### config.mk
export PLATFORM = ihp-sg13g2
export DESIGN_NAME = dffram_bist_flat
export DESIGN_NICKNAME = d
export VERILOG_FILES = /design/src/rtl/dffram_bist_pkg.sv /design/src/rtl/dffram_bist_if.sv /design/src/rtl/dffram_bist_addr_gen.sv /design/src/rtl/dffram_bist.sv /design/src/flat_wrapper.sv
export SDC_FILE = /design/constraint.sdc
export NUM_CORES = 1
export LEC_CHECK = 0
export BUFFER_PORTS_ARGS = -buffer_cell sg13g2_buf_2
export CORE_MARGIN = 30
export CORE_UTILIZATION = 50
export DETAILED_ROUTE_END_ITERATION = 8
export GPL_ROUTABILITY_DRIVEN = 0
export GPL_TIMING_DRIVEN = 0
export PLACE_DENSITY = 0.76
export SLEW_MARGIN = 20
export SYNTH_ARGS = -nofsm -noshare
export SYNTH_HDL_FRONTEND = slang
export SYNTH_SLANG_ARGS = --single-unit
export TNS_END_PERCENT = 50
### constraint.sdc
create_clock -name CLK -period 1.9 [get_ports CLK]
set_input_delay 0.38 -clock CLK [delete_from_list [all_inputs] [get_ports CLK]]
set_output_delay 0.38 -clock CLK [all_outputs]
set_load 0.01 [all_outputs]
### src/rtl/dffram_bist_pkg.sv
// dffram_bist_pkg: shared types and constants for the DFFRAM March C- BIST.
// Contents: state_t (controller states), DATA_WIDTH, background patterns P0/P1.
// Macro DFFRAM_BIST_CHECKERBOARD_EN selects checkerboard backgrounds instead of solid 0/1.
package dffram_bist_pkg;
    localparam int DATA_WIDTH = 32;
`ifdef DFFRAM_BIST_CHECKERBOARD_EN
    localparam logic [DATA_WIDTH-1:0] P0 = 32'h5555_5555;
    localparam logic [DATA_WIDTH-1:0] P1 = 32'hAAAA_AAAA;
`else
    localparam logic [DATA_WIDTH-1:0] P0 = 32'h0000_0000;
    localparam logic [DATA_WIDTH-1:0] P1 = 32'hFFFF_FFFF;
`endif
    // Pass states are contiguous so the next pass is simply state + 1.
    typedef enum logic [3:0] {
        S_IDLE, S_W0, S_M1, S_M2, S_M3, S_M4, S_R0, S_DRAIN, S_DONE
    } state_t;
endpackage

### src/rtl/dffram_bist_if.sv
// dffram_bist_if: host control/status plus DFFRAM single-port signals of the BIST.
// master: BIST side (drives RAM port and status, receives start and Do0).
// slave:  host + RAM side (drives start and Do0, receives the rest).
interface dffram_bist_if #(parameter int A_WIDTH = 8);
    logic                                   start;
    logic                                   busy;
    logic                                   done;
    logic                                   fail;
    logic [A_WIDTH-1:0]                     fail_addr;
    logic [dffram_bist_pkg::DATA_WIDTH-1:0] fail_syndrome;
    logic                                   EN0;
    logic [3:0]                             WE0;
    logic [dffram_bist_pkg::DATA_WIDTH-1:0] Di0;
    logic [A_WIDTH-1:0]                     A0;
    logic [dffram_bist_pkg::DATA_WIDTH-1:0] Do0;
    modport master (input start, Do0,
                    output busy, done, fail, fail_addr, fail_syndrome, EN0, WE0, Di0, A0);
    modport slave  (output start, Do0,
                    input busy, done, fail, fail_addr, fail_syndrome, EN0, WE0, Di0, A0);
endinterface

### src/rtl/dffram_bist_addr_gen.sv
// dffram_bist_addr_gen: up/down word address counter with load and terminal-count flag.
// Ports: CLK, RST (sync, active-high), i_en (step), i_up (direction), i_load/i_load_val
// (load has priority over step), o_addr (current address), o_tc (last address of this direction).
module dffram_bist_addr_gen #(parameter int A_WIDTH = 8) (
    input  logic               CLK,
    input  logic               RST,
    input  logic               i_en,
    input  logic               i_up,
    input  logic               i_load,
    input  logic [A_WIDTH-1:0] i_load_val,
    output logic [A_WIDTH-1:0] o_addr,
    output logic               o_tc
);
    logic [A_WIDTH-1:0] r_addr;
    always_ff @(posedge CLK) begin
        if (RST)
            r_addr <= '0;
        else if (i_load)
            r_addr <= i_load_val;
        else if (i_en)
            r_addr <= i_up ? r_addr + 1'b1 : r_addr - 1'b1;
    end
    assign o_addr = r_addr;
    assign o_tc   = i_up ? &r_addr : ~|r_addr;
endmodule

### src/rtl/dffram_bist.sv
// dffram_bist: March C- BIST controller driving a DFFRAM single port.
// Ports: CLK, RST (sync, active-high), bus (dffram_bist_if.master: start/busy/done/fail,
// fail_addr, fail_syndrome, RAM port EN0/WE0/Di0/A0/Do0).
// Macro DFFRAM_BIST_CHECKERBOARD_EN (in dffram_bist_pkg) selects checkerboard backgrounds.
module dffram_bist
    import dffram_bist_pkg::*;
#(
    parameter int A_WIDTH = 8
) (
    input  logic           CLK,
    input  logic           RST,
    dffram_bist_if.master  bus
);
    state_t                r_state, w_next;
    logic                  w_idle, w_pass, w_rd, w_desc, w_accept, w_tc, w_load;
    logic [A_WIDTH-1:0]    w_addr, w_load_val;
    logic [DATA_WIDTH-1:0] w_exp, w_wdata, w_syn;
    logic                  r_cmp_vld;
    logic [A_WIDTH-1:0]    r_cmp_addr;
    logic [DATA_WIDTH-1:0] r_cmp_exp;
    logic                  r_fail;
    logic [A_WIDTH-1:0]    r_fail_addr;
    logic [DATA_WIDTH-1:0] r_fail_syn;

    assign w_idle   = (r_state == S_IDLE) || (r_state == S_DONE);
    assign w_pass   = (r_state >= S_W0) && (r_state <= S_R0);
    assign w_rd     = (r_state >= S_M1) && (r_state <= S_R0);
    assign w_desc   = (r_state == S_M3) || (r_state == S_M4);
    assign w_accept = w_idle && bus.start;
    assign w_exp    = (r_state == S_M2 || r_state == S_M4) ? P1 : P0;
    assign w_wdata  = (r_state == S_M1 || r_state == S_M3) ? P1 : P0;
    assign w_syn    = bus.Do0 ^ r_cmp_exp;

    dffram_bist_addr_gen #(.A_WIDTH(A_WIDTH)) u_addr (
        .CLK        (CLK),
        .RST        (RST),
        .i_en       (w_pass),
        .i_up       (!w_desc),
        .i_load     (w_load),
        .i_load_val (w_load_val),
        .o_addr     (w_addr),
        .o_tc       (w_tc)
    );

    // Each pass hands over to the next on terminal count; descending passes start at N-1.
    always_comb begin
        w_next     = r_state;
        w_load     = 1'b0;
        w_load_val = '0;
        if (w_accept) begin
            w_next = S_W0;
            w_load = 1'b1;
        end else if (w_pass && w_tc) begin
            w_next     = state_t'(r_state + 4'd1);
            w_load     = 1'b1;
            w_load_val = (w_next == S_M3 || w_next == S_M4) ? '1 : '0;
        end else if (r_state == S_DRAIN) begin
            w_next = S_DONE;
        end
    end

    // Reads register their expectation; the following cycle compares the returned Do0.
    always_ff @(posedge CLK) begin
        if (RST) begin
            r_state     <= S_IDLE;
            r_cmp_vld   <= 1'b0;
            r_cmp_addr  <= '0;
            r_cmp_exp   <= '0;
            r_fail      <= 1'b0;
            r_fail_addr <= '0;
            r_fail_syn  <= '0;
        end else begin
            r_state    <= w_next;
            r_cmp_vld  <= w_rd;
            r_cmp_addr <= w_addr;
            r_cmp_exp  <= w_exp;
            if (w_accept) begin
                r_fail      <= 1'b0;
                r_fail_addr <= '0;
                r_fail_syn  <= '0;
            end else if (r_cmp_vld && |w_syn && !r_fail) begin
                r_fail      <= 1'b1;
                r_fail_addr <= r_cmp_addr;
                r_fail_syn  <= w_syn;
            end
        end
    end

    assign bus.busy          = !w_idle;
    assign bus.done          = (r_state == S_DONE);
    assign bus.fail          = r_fail;
    assign bus.fail_addr     = r_fail_addr;
    assign bus.fail_syndrome = r_fail_syn;
    assign bus.EN0           = w_pass;
    assign bus.WE0           = (w_pass && r_state != S_R0) ? 4'hF : 4'h0;
    assign bus.Di0           = (w_pass && r_state != S_R0) ? w_wdata : '0;
    assign bus.A0            = w_pass ? w_addr : '0;
endmodule

### src/flat_wrapper.sv
// flat-port wrapper written by rule: the top's interface ports become plain ports
module dffram_bist_flat import dffram_bist_pkg::*;
#(
    parameter int A_WIDTH = 8
)
  (CLK, RST, bus_start, bus_Do0, bus_busy, bus_done, bus_fail, bus_fail_addr, bus_fail_syndrome, bus_EN0, bus_WE0, bus_Di0, bus_A0);
  dffram_bist_if #(.A_WIDTH(A_WIDTH)) bus_i ();
  input  logic CLK;
  input  logic RST;
  input wire logic [$bits(bus_i.start)-1:0] bus_start;
  input wire logic [$bits(bus_i.Do0)-1:0] bus_Do0;
  output wire logic [$bits(bus_i.busy)-1:0] bus_busy;
  output wire logic [$bits(bus_i.done)-1:0] bus_done;
  output wire logic [$bits(bus_i.fail)-1:0] bus_fail;
  output wire logic [$bits(bus_i.fail_addr)-1:0] bus_fail_addr;
  output wire logic [$bits(bus_i.fail_syndrome)-1:0] bus_fail_syndrome;
  output wire logic [$bits(bus_i.EN0)-1:0] bus_EN0;
  output wire logic [$bits(bus_i.WE0)-1:0] bus_WE0;
  output wire logic [$bits(bus_i.Di0)-1:0] bus_Di0;
  output wire logic [$bits(bus_i.A0)-1:0] bus_A0;
  assign bus_i.start = bus_start;
  assign bus_i.Do0 = bus_Do0;
  assign bus_busy = bus_i.busy;
  assign bus_done = bus_i.done;
  assign bus_fail = bus_i.fail;
  assign bus_fail_addr = bus_i.fail_addr;
  assign bus_fail_syndrome = bus_i.fail_syndrome;
  assign bus_EN0 = bus_i.EN0;
  assign bus_WE0 = bus_i.WE0;
  assign bus_Di0 = bus_i.Di0;
  assign bus_A0 = bus_i.A0;
  dffram_bist #(.A_WIDTH(A_WIDTH)) u_core (.CLK(CLK), .RST(RST), .bus(bus_i));
endmodule
Yosys cells after proc, flatten, opt, wreduce, memory -nomap -nowiden
Cells that the tools add are included.
{"block": "word_totals", "in_bits": 35, "register_bits": 94}
{"block": "op_classes", "reduce_logical": 23, "add_sub_neg": 3, "n_lt_le_gt_ge": 3, "bitwise": 1, "eq_ne": 9, "mux": 17}
{"cell": "$mux W32", "count": 3}
{"cell": "$mux W8", "count": 7}
{"cell": "$reduce_or A32 Y1", "count": 1}
{"cell": "$xor A32 B32 Y32", "count": 1}
{"cell": "$eq A4 B3 Y1 const B", "count": 5}
{"cell": "$mux W4", "count": 3}
{"cell": "$add A8 B1 Y8 const B", "count": 1}
{"cell": "$eq A4 B2 Y1 const B", "count": 2}
{"cell": "$reduce_and A8 Y1", "count": 1}
{"cell": "$reduce_or A8 Y1", "count": 1}
{"cell": "$sub A8 B1 Y8 const B", "count": 1}
{"cell": "$logic_and A1 B1 Y1", "count": 7}
{"cell": "$logic_or A1 B1 Y1", "count": 5}
{"cell": "$add A4 B1 Y4 const B", "count": 1}
{"cell": "$eq A4 B4 Y1 const B", "count": 1}
{"cell": "$ge A4 B1 Y1 const B", "count": 1}
{"cell": "$ge A4 B2 Y1 const B", "count": 1}
{"cell": "$le A4 B3 Y1 const B", "count": 1}
{"cell": "$logic_not A4 Y1", "count": 1}
{"cell": "$mux W1", "count": 4}
{"cell": "$ne A4 B3 Y1 const B", "count": 1}
{"cell": "$reduce_bool A2 Y1", "count": 2}
{"cell": "$logic_not A1 Y1", "count": 3}
{"cell": "$reduce_bool A3 Y1", "count": 1}
{"cell": "$reduce_or A2 Y1", "count": 1}

Logic depth before layout (Yosys ltp)
Gate-level depths: netlist (run 1).
{"block": "logic_depth", "word_depth": 7, "ltp_mapped": 8}

Cells and area by module
Synthesis (run 1) repeated with hierarchy kept, for this count alone.
{"block": "hier_totals", "hier_cells": 435, "hier_area_um2": 7193.6}
{"module": "dffram_bist", "area_per_inst_um2": 6085.1, "seq_area_each_um2": 2694.4, "cells_each": 360, "n_inst": 1}
{"module": "dffram_bist_addr_gen", "area_per_inst_um2": 1108.4, "seq_area_each_um2": 391.9, "cells_each": 75, "n_inst": 1}

Worst setup path after synthesis (run 1)
Ideal clock, no wire load.
{"block": "synth_path", "path_kind": "reg-to-output", "from": "reg u_core.r_state[1]", "to": "out bus_Di0[10]", "arrival_time_ps": 1507, "path_stages_with_launch": 5, "required_ps": 1520, "setup_slack_ps": 13, "path_buffers": 2, "path_cell_list": "dfrbpq_1 -> buf_1 -> xnor2_1 -> nor3_1 -> buf_1"}
{"block": "synth_between", "elab_chain_len": 4, "word_cells_on_any_way": 10, "classes_between": "order compare (2); eq/ne (3); mux (2); reduce/logical (3)"}
{"element": "from (decl)", "line": "dffram_bist.sv:14", "rtl": "state_t r_state, w_next;"}
{"element": "from (signal assigned)", "line": "dffram_bist.sv:73", "rtl": "r_state <= w_next;"}
{"element": "$ge A4 B1 Y1, or another cell as far along", "line": "dffram_bist.sv:26", "rtl": "assign w_pass = (r_state >= S_W0) && (r_state <= S_R0);"}
{"element": "$logic_and A1 B1 Y1 or $logic_or A1 B1 Y1 (tied branches)", "line": "dffram_bist.sv:26, dffram_bist.sv:31"}
{"element": "$logic_and A1 B1 Y1 or $mux W32 (tied branches)", "line": "dffram_bist.sv:96, dffram_bist.sv:31"}
{"element": "$mux W32 (*)", "line": "dffram_bist.sv:96", "rtl": "assign bus.Di0 = (w_pass && r_state != S_R0) ? w_wdata : '0;"}
{"element": "to (decl)", "line": "flat_wrapper.sv:19", "rtl": "output wire logic [$bits(bus_i.Di0)-1:0] bus_Di0;"}
Mark *: on every way between the ends. The rest lies on a longest branch, timed or not.

Final worst setup path (run 1)
{"block": "layout_path", "from": "reg u_core.r_state[2]", "to": "out bus_Di0[21]"}
Same word-level chain as after synthesis.

==> flow_results.xml, run 1 <==
<?xml version="1.0" encoding="UTF-8"?>
<metrics>
  <group name="status">
    <metric name="outcome" unit="">complete, but fails checks</metric>
    <metric name="failed_checks" unit="">fanout limit</metric>
  </group>
  <group name="logic_synthesis">
    <metric name="synth_common_cells" unit="">63 x dfrbpq_1, 45 x nor2b_1, 43 x buf_1</metric>
    <metric name="average_cell_area_after_synthesis" unit="µm²">17.4</metric>
    <metric name="post_synth_inst_count" unit="">394</metric>
    <metric name="yosysTopAreaCell" unit="">dfrbpq_1</metric>
    <metric name="synth.yosys.seq_area_share" unit="%">45.1</metric>
    <metric name="synth_seq_cells" unit="">63</metric>
    <metric name="yosysWarningCount" unit="">1</metric>
    <metric name="synth.area.top_cells" unit="">dfrbpq_1 45%, mux2_1 11%, xor2_1 7.0%</metric>
    <metric name="synthDominantCellAreaShare" unit="%">45.1</metric>
    <metric name="postSynth.topFlopCell" unit="">dfrbpq_1</metric>
    <metric name="netlist_area_before_placement" unit="µm²">6850</metric>
    <metric name="yosysUniqueCellTypes" unit="">38</metric>
    <metric name="post-synth-top-count-cell" unit="">dfrbpq_1</metric>
  </group>
  <group name="worst_setup_path">
    <metric name="cp_common_cell" unit="">buf_2</metric>
    <metric name="setup.worst_path.start_class" unit="">register</metric>
    <metric name="required_time_worst_endpoint" unit="ns">1.52</metric>
    <metric name="worstPathBufferInverterCount" unit="">7</metric>
    <metric name="critical_path_class" unit="">reg -&gt; out</metric>
    <metric name="path_max_fanout" unit="">8</metric>
    <metric name="max_stage_delay" unit="ns">0.22</metric>
    <metric name="crit_family" unit="">buffers and inverters</metric>
    <metric name="arrival_time_of_data_at_the_critical_path_endpoint" unit="ns">1.41</metric>
    <metric name="worstPathCellList" unit="">buf_16, buf_2, xnor2_1, nor3_2, buf_2, buf_4, buf_4, buf_1, buf_2</metric>
    <metric name="critical_path_cell_with_the_highest_stage_delay" unit="">dfrbpq_2</metric>
    <metric name="setup.worst_path.end_class" unit="">output port</metric>
  </group>
  <group name="power">
    <metric name="p_sw" unit="mW">0.495</metric>
    <metric name="internal" unit="mW">2.55</metric>
    <metric name="swShare" unit="%">16.3</metric>
    <metric name="seq_power_share" unit="%">60.4</metric>
    <metric name="power.leakage" unit="nW">320</metric>
    <metric name="power.total" unit="mW">3.04</metric>
    <metric name="worst_ir_drop_vdd" unit="mV">4.33</metric>
    <metric name="power.share.clock" unit="%">32.7</metric>
    <metric name="combinationalPowerShare" unit="%">6.9</metric>
    <metric name="power_density" unit="nW/µm²">336</metric>
  </group>
  <group name="final_layout">
    <metric name="multi_input_comb_area" unit="µm²">3110</metric>
    <metric name="layout_overhead_on_the_synthesized_area" unit="%">32.1</metric>
    <metric name="seq_area" unit="µm²">3090</metric>
    <metric name="filler_cell_count" unit="">649</metric>
    <metric name="n_antenna_cell" unit="">0</metric>
    <metric name="layout-drive-gt1-share" unit="%">28.9</metric>
    <metric name="design_area" unit="µm²">9050</metric>
    <metric name="finalNetCount" unit="">659</metric>
  </group>
  <group name="clocking">
    <metric name="clock_network_latency_to_the_later_pin_of_the_worst_skew_pair" unit="ns">0.33</metric>
    <metric name="path_clk_slew" unit="ns">0.03</metric>
    <metric name="cts_buffer_depth" unit="">2</metric>
    <metric name="cts_max_level" unit="">4</metric>
    <metric name="tritoncts_num_sinks" unit="">63</metric>
    <metric name="numCtsBuffers" unit="">17</metric>
    <metric name="hold_buffers" unit="">0</metric>
    <metric name="cts_root_buffer" unit="">buf_4</metric>
    <metric name="tritoncts_clock_tree" unit="">built</metric>
  </group>
  <group name="global_route">
    <metric name="grt_remaining_overflow" unit="">0</metric>
    <metric name="vias_in_the_first_global_route" unit="">3430</metric>
    <metric name="global_route_usage_sum" unit="%">6.99</metric>
    <metric name="grt_max_degree" unit="">17</metric>
    <metric name="grt_first_pass_wirelength" unit="µm">24100</metric>
    <metric name="antenna_violations_before_repair" unit="">0</metric>
  </group>
  <group name="sta">
    <metric name="finalWorstPathRequiredPeriod" unit="ns">1.79</metric>
    <metric name="timing.final.hold_violations" unit="">0</metric>
    <metric name="worst-slew-pin-transition" unit="ns">0.305</metric>
    <metric name="drv_fanout" unit="">1</metric>
    <metric name="slew_margin_rel" unit="%">87.8</metric>
    <metric name="setup_viol" unit="">0</metric>
    <metric name="postLayoutSetupSlackWorst" unit="ns">0.107</metric>
    <metric name="slew_violations" unit="">0</metric>
    <metric name="timing.clock.skew" unit="ns">0.00341</metric>
    <metric name="fmaxAchievable" unit="GHz">0.558</metric>
    <metric name="final.period_utilization" unit="%">94.4</metric>
  </group>
  <group name="routing">
    <metric name="viasPerCell" unit="">5.22</metric>
    <metric name="detail-route-antenna-nets" unit="">0</metric>
    <metric name="drt_iter0_drc" unit="">131</metric>
    <metric name="drc" unit="">0</metric>
    <metric name="routed-via-count" unit="">3254</metric>
    <metric name="finalWirelength" unit="µm">16200</metric>
    <metric name="wl_per_cell" unit="µm">26.1</metric>
    <metric name="drtPass1Iterations" unit="">4</metric>
  </group>
  <group name="place">
    <metric name="place_area" unit="µm²">8600</metric>
    <metric name="numPortBuffers" unit="">121</metric>
    <metric name="dpl_hpwl" unit="µm">13500</metric>
    <metric name="preCtsSetupSlack" unit="ns">0.0173</metric>
  </group>
  <group name="die">
    <metric name="fp-row-count" unit="">30</metric>
    <metric name="die_x" unit="µm">177</metric>
    <metric name="core" unit="µm²">13200</metric>
    <metric name="starting_density_of_the_core" unit="%">51.8</metric>
    <metric name="tap-cell-count" unit="">0</metric>
    <metric name="design.die.area" unit="µm²">31300</metric>
    <metric name="die_boundary_height" unit="µm">177</metric>
    <metric name="io_pins" unit="">123</metric>
  </group>
  <group name="worst_hold_path">
    <metric name="worst_hold_path_type" unit="">in -&gt; reg</metric>
  </group>
  <group name="flow_run">
    <metric name="max_cap_viol_count" unit="">0</metric>
  </group>
</metrics>
## cell families (layout without fill, tap and decap cells)
logic type	count (synthesis)	in the layout	share of synthesized area, %
muxes	40	40	10.6
buffers and inverters	70	237	9.56
AOI/OAI and AO/OA	49	49	7.70
other	1	63	0.106
xor gates and xnor gates	37	37	7.84
and+or+nand+nor	134	134	19.1
DFF	63	63	45.1
## layout by cell type (no fill, tap or decap), drive strengths merged, types with 4 or more instances in the layout
cell type    n
a21o         6
buf        223
and4         9
xnor2        4
nor3        13
dfrbpq      63
xor2        33
mux2        40
nor4         7
a21oi        9
nor2b       46
and2         5
o21ai       17
nand2        5
or2          6
nand2b       6
tiehi       63
a221oi       7
a22oi       10
inv         14
nor2        27
## stage by stage
step                setup TNS [ns]  util (%)  std cells  hold slack [ns]
floorplan                        0         -        456            0.296
global placement             -5.54      63.5        577            0.302
detailed placement               0      65.0        605            0.343
CTS                              0      68.2        623            0.151
global route               -0.0524      68.4        623            0.135
finish                           0      68.4        623            0.164
## worst register-to-register path, stage by stage (launching register included)
cell and delay [ns]:
dfrbpq_1 0.22, buf_8 0.10, buf_1 0.16, and4_1 0.18, a22oi_1 0.11, nor4_2 0.22
a21oi_2 0.14, buf_4 0.12, buf_2 0.14, mux2_1 0.16, nor2b_1 0.11
## power groups by stage
| stage | sequential, mW | combinational [mW] | clock [mW] |
|---|---|---|---|
| floorplan | 1.85 | 0.125 | 0 |
| detailed placement | 1.85 | 0.207 | 0 |
| global placement | 1.85 | 0.194 | 0 |
| global route | 1.84 | 0.231 | 1.06 |
| finish | 1.84 | 0.210 | 0.996 |
| CTS | 1.84 | 0.208 | 1.01 |
## flip-flops by register name, summed over array words and instances, names as in the netlist
| register | cells |
|---|---|
| u_core.bus.fail | 1 |
| u_core.bus.fail_syndrome | 32 |
| u_core.r_cmp_exp | 1 |
| u_core.u_addr.o_addr | 8 |
| u_core.r_state | 4 |
| u_core.r_cmp_vld | 1 |
| u_core.bus.fail_addr | 8 |
| u_core.r_cmp_addr | 8 |
## path summary, 6_finish.rpt
| kind | startpoint | endpoint | slack, ns | depth (start not counted) |
|---|---|---|---|---|
| worst min-delay path | RST | u_core.u_addr.o_addr[2] | 0.16 | 2 |
| worst max-delay path | u_core.r_state[2] | bus_Di0[21] | 0.11 | 9 |
| worst min register to register | u_core.bus.fail | u_core.bus.fail | 0.35 | 2 |
| worst max register to register | u_core.r_cmp_exp[30] | u_core.bus.fail_syndrome[18] | 0.11 | 10 |
## final cells by class
| type | count | share of cell area (%) |
|---|---|---|
| Inverter | 13 | 0.802 |
| Tie cell | 63 | 5.05 |
| Clock inverter | 1 | 0.0602 |
| Buffer | 56 | 6.36 |
| Timing Repair Buffer | 150 | 14.8 |
| Sequential cell | 63 | 34.2 |
| Clock buffer | 17 | 4.33 |
| Multi-Input combinational cell | 260 | 34.4 |
## layer usage
metal / track usage, % / up-vias / wire length (µm)
Metal5: 0 / - / 0
Metal4: 0 / 0 / 361
Metal3: 12.0 / 73 / 7610
Metal2: 16.4 / 1430 / 8260
Metal1: - / 1751 / -
## timing repair
action / 4_1_cts / 5_1_grt
setup endpoints to repair: 31 / 53
gates cloned: 0 / 0
setup buffers: 0 / 1
pin swaps: 0 / 0
gates resized for setup: 8 / 8
Note: power is estimated with default switching activity, not from simulation.
==> run 2: changes to the inputs <==
Settings changed: ABC_AREA set to 1, CTS_BUF_LIST set to sg13g2_buf_8.
==> run 2 against run 1 <==
Effect of this change: the flow still finishes with violations (fanout limit); global-route usage decreased by 0.11 points; sequential share of layout area barely moved; cell area rose by 0.16%; largest power group unchanged.
==> flow_results.xml, run 2 <==
<?xml version="1.0" encoding="UTF-8"?>
<metrics>
  <group name="status">
    <metric name="outcome" unit="">complete, but fails checks</metric>
    <metric name="failed_checks" unit="">fanout limit</metric>
  </group>
  <group name="logic_synthesis">
    <metric name="yosysTopAreaCell" unit="">dfrbpq_1</metric>
    <metric name="post-synth-top-count-cell" unit="">nor2_1</metric>
    <metric name="yosysUniqueCellTypes" unit="">26</metric>
    <metric name="synth.area.top_cells" unit="">dfrbpq_1 46%, nor2_1 13%, xnor2_1 5.0%</metric>
    <metric name="postSynth.topFlopCell" unit="">dfrbpq_1</metric>
    <metric name="netlist_area_before_placement" unit="µm²">6710</metric>
    <metric name="yosysWarningCount" unit="">1</metric>
    <metric name="synthMuxAreaShare" unit="%">0</metric>
    <metric name="synth.yosys.seq_area_share" unit="%">46.0</metric>
    <metric name="synthDominantCellAreaShare" unit="%">46.0</metric>
    <metric name="synth_common_cells" unit="">120 x nor2_1, 63 x dfrbpq_1, 39 x buf_1</metric>
    <metric name="average_cell_area_after_synthesis" unit="µm²">15.0</metric>
    <metric name="post_synth_inst_count" unit="">448</metric>
    <metric name="synth_seq_cells" unit="">63</metric>
    <metric name="synth_simple_gate_area_share" unit="%">24.9</metric>
    <metric name="dominant_combinational_cell_family_by_area_after_synthesis" unit="">simple AND/OR/NAND/NOR gates</metric>
    <metric name="synth_compound_gate_area_share" unit="%">7.51</metric>
    <metric name="synth_xor_xnor_area_share" unit="%">8.22</metric>
  </group>
  <group name="sta">
    <metric name="timing.clock.skew" unit="ns">0.00534</metric>
    <metric name="finalWorstPathRequiredPeriod" unit="ns">1.77</metric>
    <metric name="postLayoutSetupSlackWorst" unit="ns">0.127</metric>
    <metric name="worst_hold_slack" unit="ns">0.296</metric>
    <metric name="timing.final.hold_violations" unit="">0</metric>
    <metric name="worst-slew-pin-transition" unit="ns">0.235</metric>
    <metric name="slew_violations" unit="">0</metric>
    <metric name="fmaxAchievable" unit="GHz">0.564</metric>
    <metric name="slew_margin_rel" unit="%">90.6</metric>
    <metric name="final.period_utilization" unit="%">93.3</metric>
    <metric name="grt_setup_unrepaired" unit="">no</metric>
    <metric name="setup_viol" unit="">0</metric>
    <metric name="drv_fanout" unit="">1</metric>
    <metric name="tns" unit="ns">0</metric>
  </group>
  <group name="power">
    <metric name="power.total" unit="mW">3.05</metric>
    <metric name="combinationalPowerShare" unit="%">6.5</metric>
    <metric name="internal" unit="mW">2.56</metric>
    <metric name="power_density" unit="nW/µm²">337</metric>
    <metric name="swShare" unit="%">16.3</metric>
    <metric name="p_sw" unit="mW">0.496</metric>
    <metric name="seq_power_share" unit="%">60.5</metric>
    <metric name="power.leakage" unit="nW">308</metric>
    <metric name="power.share.clock" unit="%">33.1</metric>
    <metric name="worst_ir_drop_vdd" unit="mV">7.42</metric>
  </group>
  <group name="final_layout">
    <metric name="finalNonFillerCells" unit="">687</metric>
    <metric name="layout-drive-gt1-share" unit="%">28.1</metric>
    <metric name="final_common_cell" unit="">buf_2</metric>
    <metric name="filler_cell_count" unit="">676</metric>
    <metric name="multi_input_comb_area" unit="µm²">2770</metric>
    <metric name="seq_area" unit="µm²">3090</metric>
    <metric name="finalNetCount" unit="">723</metric>
    <metric name="layout_overhead_on_the_synthesized_area" unit="%">35.0</metric>
    <metric name="max_ffs_per_register" unit="">32</metric>
    <metric name="design_area" unit="µm²">9060</metric>
    <metric name="n_antenna_cell" unit="">0</metric>
    <metric name="final_util" unit="%">69.4</metric>
    <metric name="final_cell_mix" unit="">127 x buf_2, 116 x nor2_1, 65 x buf_1, 63 x tiehi, 60 x dfrbpq_1</metric>
  </group>
  <group name="die">
    <metric name="design.die.area" unit="µm²">30900</metric>
    <metric name="fp-row-count" unit="">30</metric>
    <metric name="core" unit="µm²">13100</metric>
    <metric name="io_pins" unit="">123</metric>
    <metric name="tap-cell-count" unit="">0</metric>
    <metric name="starting_density_of_the_core" unit="%">51.4</metric>
    <metric name="die_boundary_height" unit="µm">176</metric>
    <metric name="die_x" unit="µm">176</metric>
  </group>
  <group name="clocking">
    <metric name="cts_max_level" unit="">4</metric>
    <metric name="tritoncts_clock_tree" unit="">built</metric>
    <metric name="numCtsBuffers" unit="">17</metric>
    <metric name="tritoncts_num_sinks" unit="">63</metric>
    <metric name="cts_buffer_depth" unit="">2</metric>
    <metric name="clock_network_latency_to_the_later_pin_of_the_worst_skew_pair" unit="ns">0.22</metric>
    <metric name="cts_root_buffer" unit="">buf_8</metric>
    <metric name="path_clk_slew" unit="ns">0.03</metric>
    <metric name="hold_buffers" unit="">0</metric>
  </group>
  <group name="global_route">
    <metric name="grt_max_degree" unit="">17</metric>
    <metric name="global_route_usage_sum" unit="%">6.88</metric>
    <metric name="antenna_violations_before_repair" unit="">0</metric>
    <metric name="grt_first_pass_wirelength" unit="µm">23700</metric>
    <metric name="grt_remaining_overflow" unit="">0</metric>
    <metric name="vias_in_the_first_global_route" unit="">3510</metric>
  </group>
  <group name="routing">
    <metric name="drt_iter0_drc" unit="">160</metric>
    <metric name="wl_per_cell" unit="µm">23.1</metric>
    <metric name="drc" unit="">0</metric>
    <metric name="drtPass1Iterations" unit="">4</metric>
    <metric name="detail-route-antenna-nets" unit="">0</metric>
    <metric name="finalWirelength" unit="µm">15900</metric>
    <metric name="routed-via-count" unit="">3467</metric>
    <metric name="viasPerCell" unit="">5.05</metric>
  </group>
  <group name="worst_setup_path">
    <metric name="path_max_fanout" unit="">8</metric>
    <metric name="arrival_time_of_data_at_the_critical_path_endpoint" unit="ns">1.39</metric>
    <metric name="critical_path_class" unit="">reg -&gt; out</metric>
    <metric name="setup.worst_path.end_class" unit="">output port</metric>
    <metric name="cp_common_cell" unit="">buf_2</metric>
    <metric name="required_time_worst_endpoint" unit="ns">1.52</metric>
    <metric name="worstPathBufferInverterCount" unit="">8</metric>
    <metric name="crit_family" unit="">buffers and inverters</metric>
    <metric name="critical_path_cell_with_the_highest_stage_delay" unit="">dfrbpq_2</metric>
    <metric name="worstPathCellList" unit="">inv_2, nand3_1, buf_4, buf_2, nor2_1, inv_1, nand2_2, buf_2, buf_2, buf_1, buf_2</metric>
    <metric name="setup.worst_path.start_class" unit="">register</metric>
    <metric name="max_stage_delay" unit="ns">0.21</metric>
  </group>
  <group name="worst_hold_path">
    <metric name="worst_hold_path_type" unit="">reg -&gt; reg</metric>
  </group>
  <group name="place">
    <metric name="dpl.cell_count" unit="">654</metric>
    <metric name="preCtsSetupSlack" unit="ns">-0.468</metric>
    <metric name="place_area" unit="µm²">8430</metric>
    <metric name="numPortBuffers" unit="">122</metric>
    <metric name="dpl_hpwl" unit="µm">13100</metric>
  </group>
  <group name="flow_run">
    <metric name="max_cap_viol_count" unit="">0</metric>
  </group>
</metrics>
[run 2: repair_timing]
action,4_1_cts,5_1_grt
endpoints found under the setup margin,66,47
setup buffers,18,1
pin swaps,5,3
gates resized for setup,17,12
[run 2: cell families (layout without fill, tap and decap cells)]
| family | Yosys count | after routing |
|---|---|---|
| AND/OR/NAND/NOR | 209 | 209 |
| AO/OA/AOI/OAI | 49 | 49 |
| XOR/XNOR | 38 | 38 |
| flip-flops | 63 | 63 |
| other | 1 | 63 |
| buffers and inverters | 88 | 265 |
[run 2: final timing paths]
path / depth (start not counted) / slack (ns) / endpoint / from
setup / recovery: 11 / 0.13 / bus_Di0[3] / u_core.r_state[3]
hold / removal: 2 / 0.30 / u_core.bus.fail_addr[1] / u_core.r_cmp_addr[1]
setup reg to reg: 16 / 0.15 / u_core.bus.fail_syndrome[31] / u_core.r_cmp_exp[30]
hold reg to reg: 2 / 0.30 / u_core.bus.fail_addr[1] / u_core.r_cmp_addr[1]
[run 2: power groups by stage]
stage | combinational [mW] | sequential (mW) | clock, mW
2_1_floorplan | 0.115 | 1.86 | 0
3_3_place_gp | 0.179 | 1.86 | 0
3_5_place_dp | 0.185 | 1.86 | 0
4_1_cts | 0.193 | 1.85 | 1.03
5_1_grt | 0.220 | 1.85 | 1.08
6_report | 0.197 | 1.85 | 1.01
[run 2: area by class of cell]
class / count / share of cell area, %
clock inverters: 1 / 0.0601
flip-flops and latches: 63 / 34.1
repair buffers: 159 / 16.0
multi-input cells: 296 / 30.5
plain buffers: 53 / 7.67
tie cells: 63 / 5.05
inverters: 35 / 2.18
clock buffers: 17 / 4.43
[run 2: routing by layer]
metal   global-route usage [%]  wire, µm  vias up  part of all wire, %
Metal1                       -         -     1870                    -
Metal2                    16.9      8400     1526                   53
Metal3                    11.3      7170       71                   45
Metal4                       0       307        0                  1.9
Metal5                       0         0        -                    0
[run 2: worst register-to-register path, stage by stage, from the launching register on]
cell      delay, ns
dfrbpq_2       0.19
buf_16         0.09
buf_16         0.07
buf_4          0.10
xor2_1         0.12
nor2_1         0.09
nand3_1        0.10
nor4_2         0.15
nand2_1        0.10
nand2_2        0.05
buf_8          0.09
buf_16         0.07
buf_4          0.11
buf_16         0.09
buf_8          0.08
a21oi_2        0.06
nor2_1         0.06
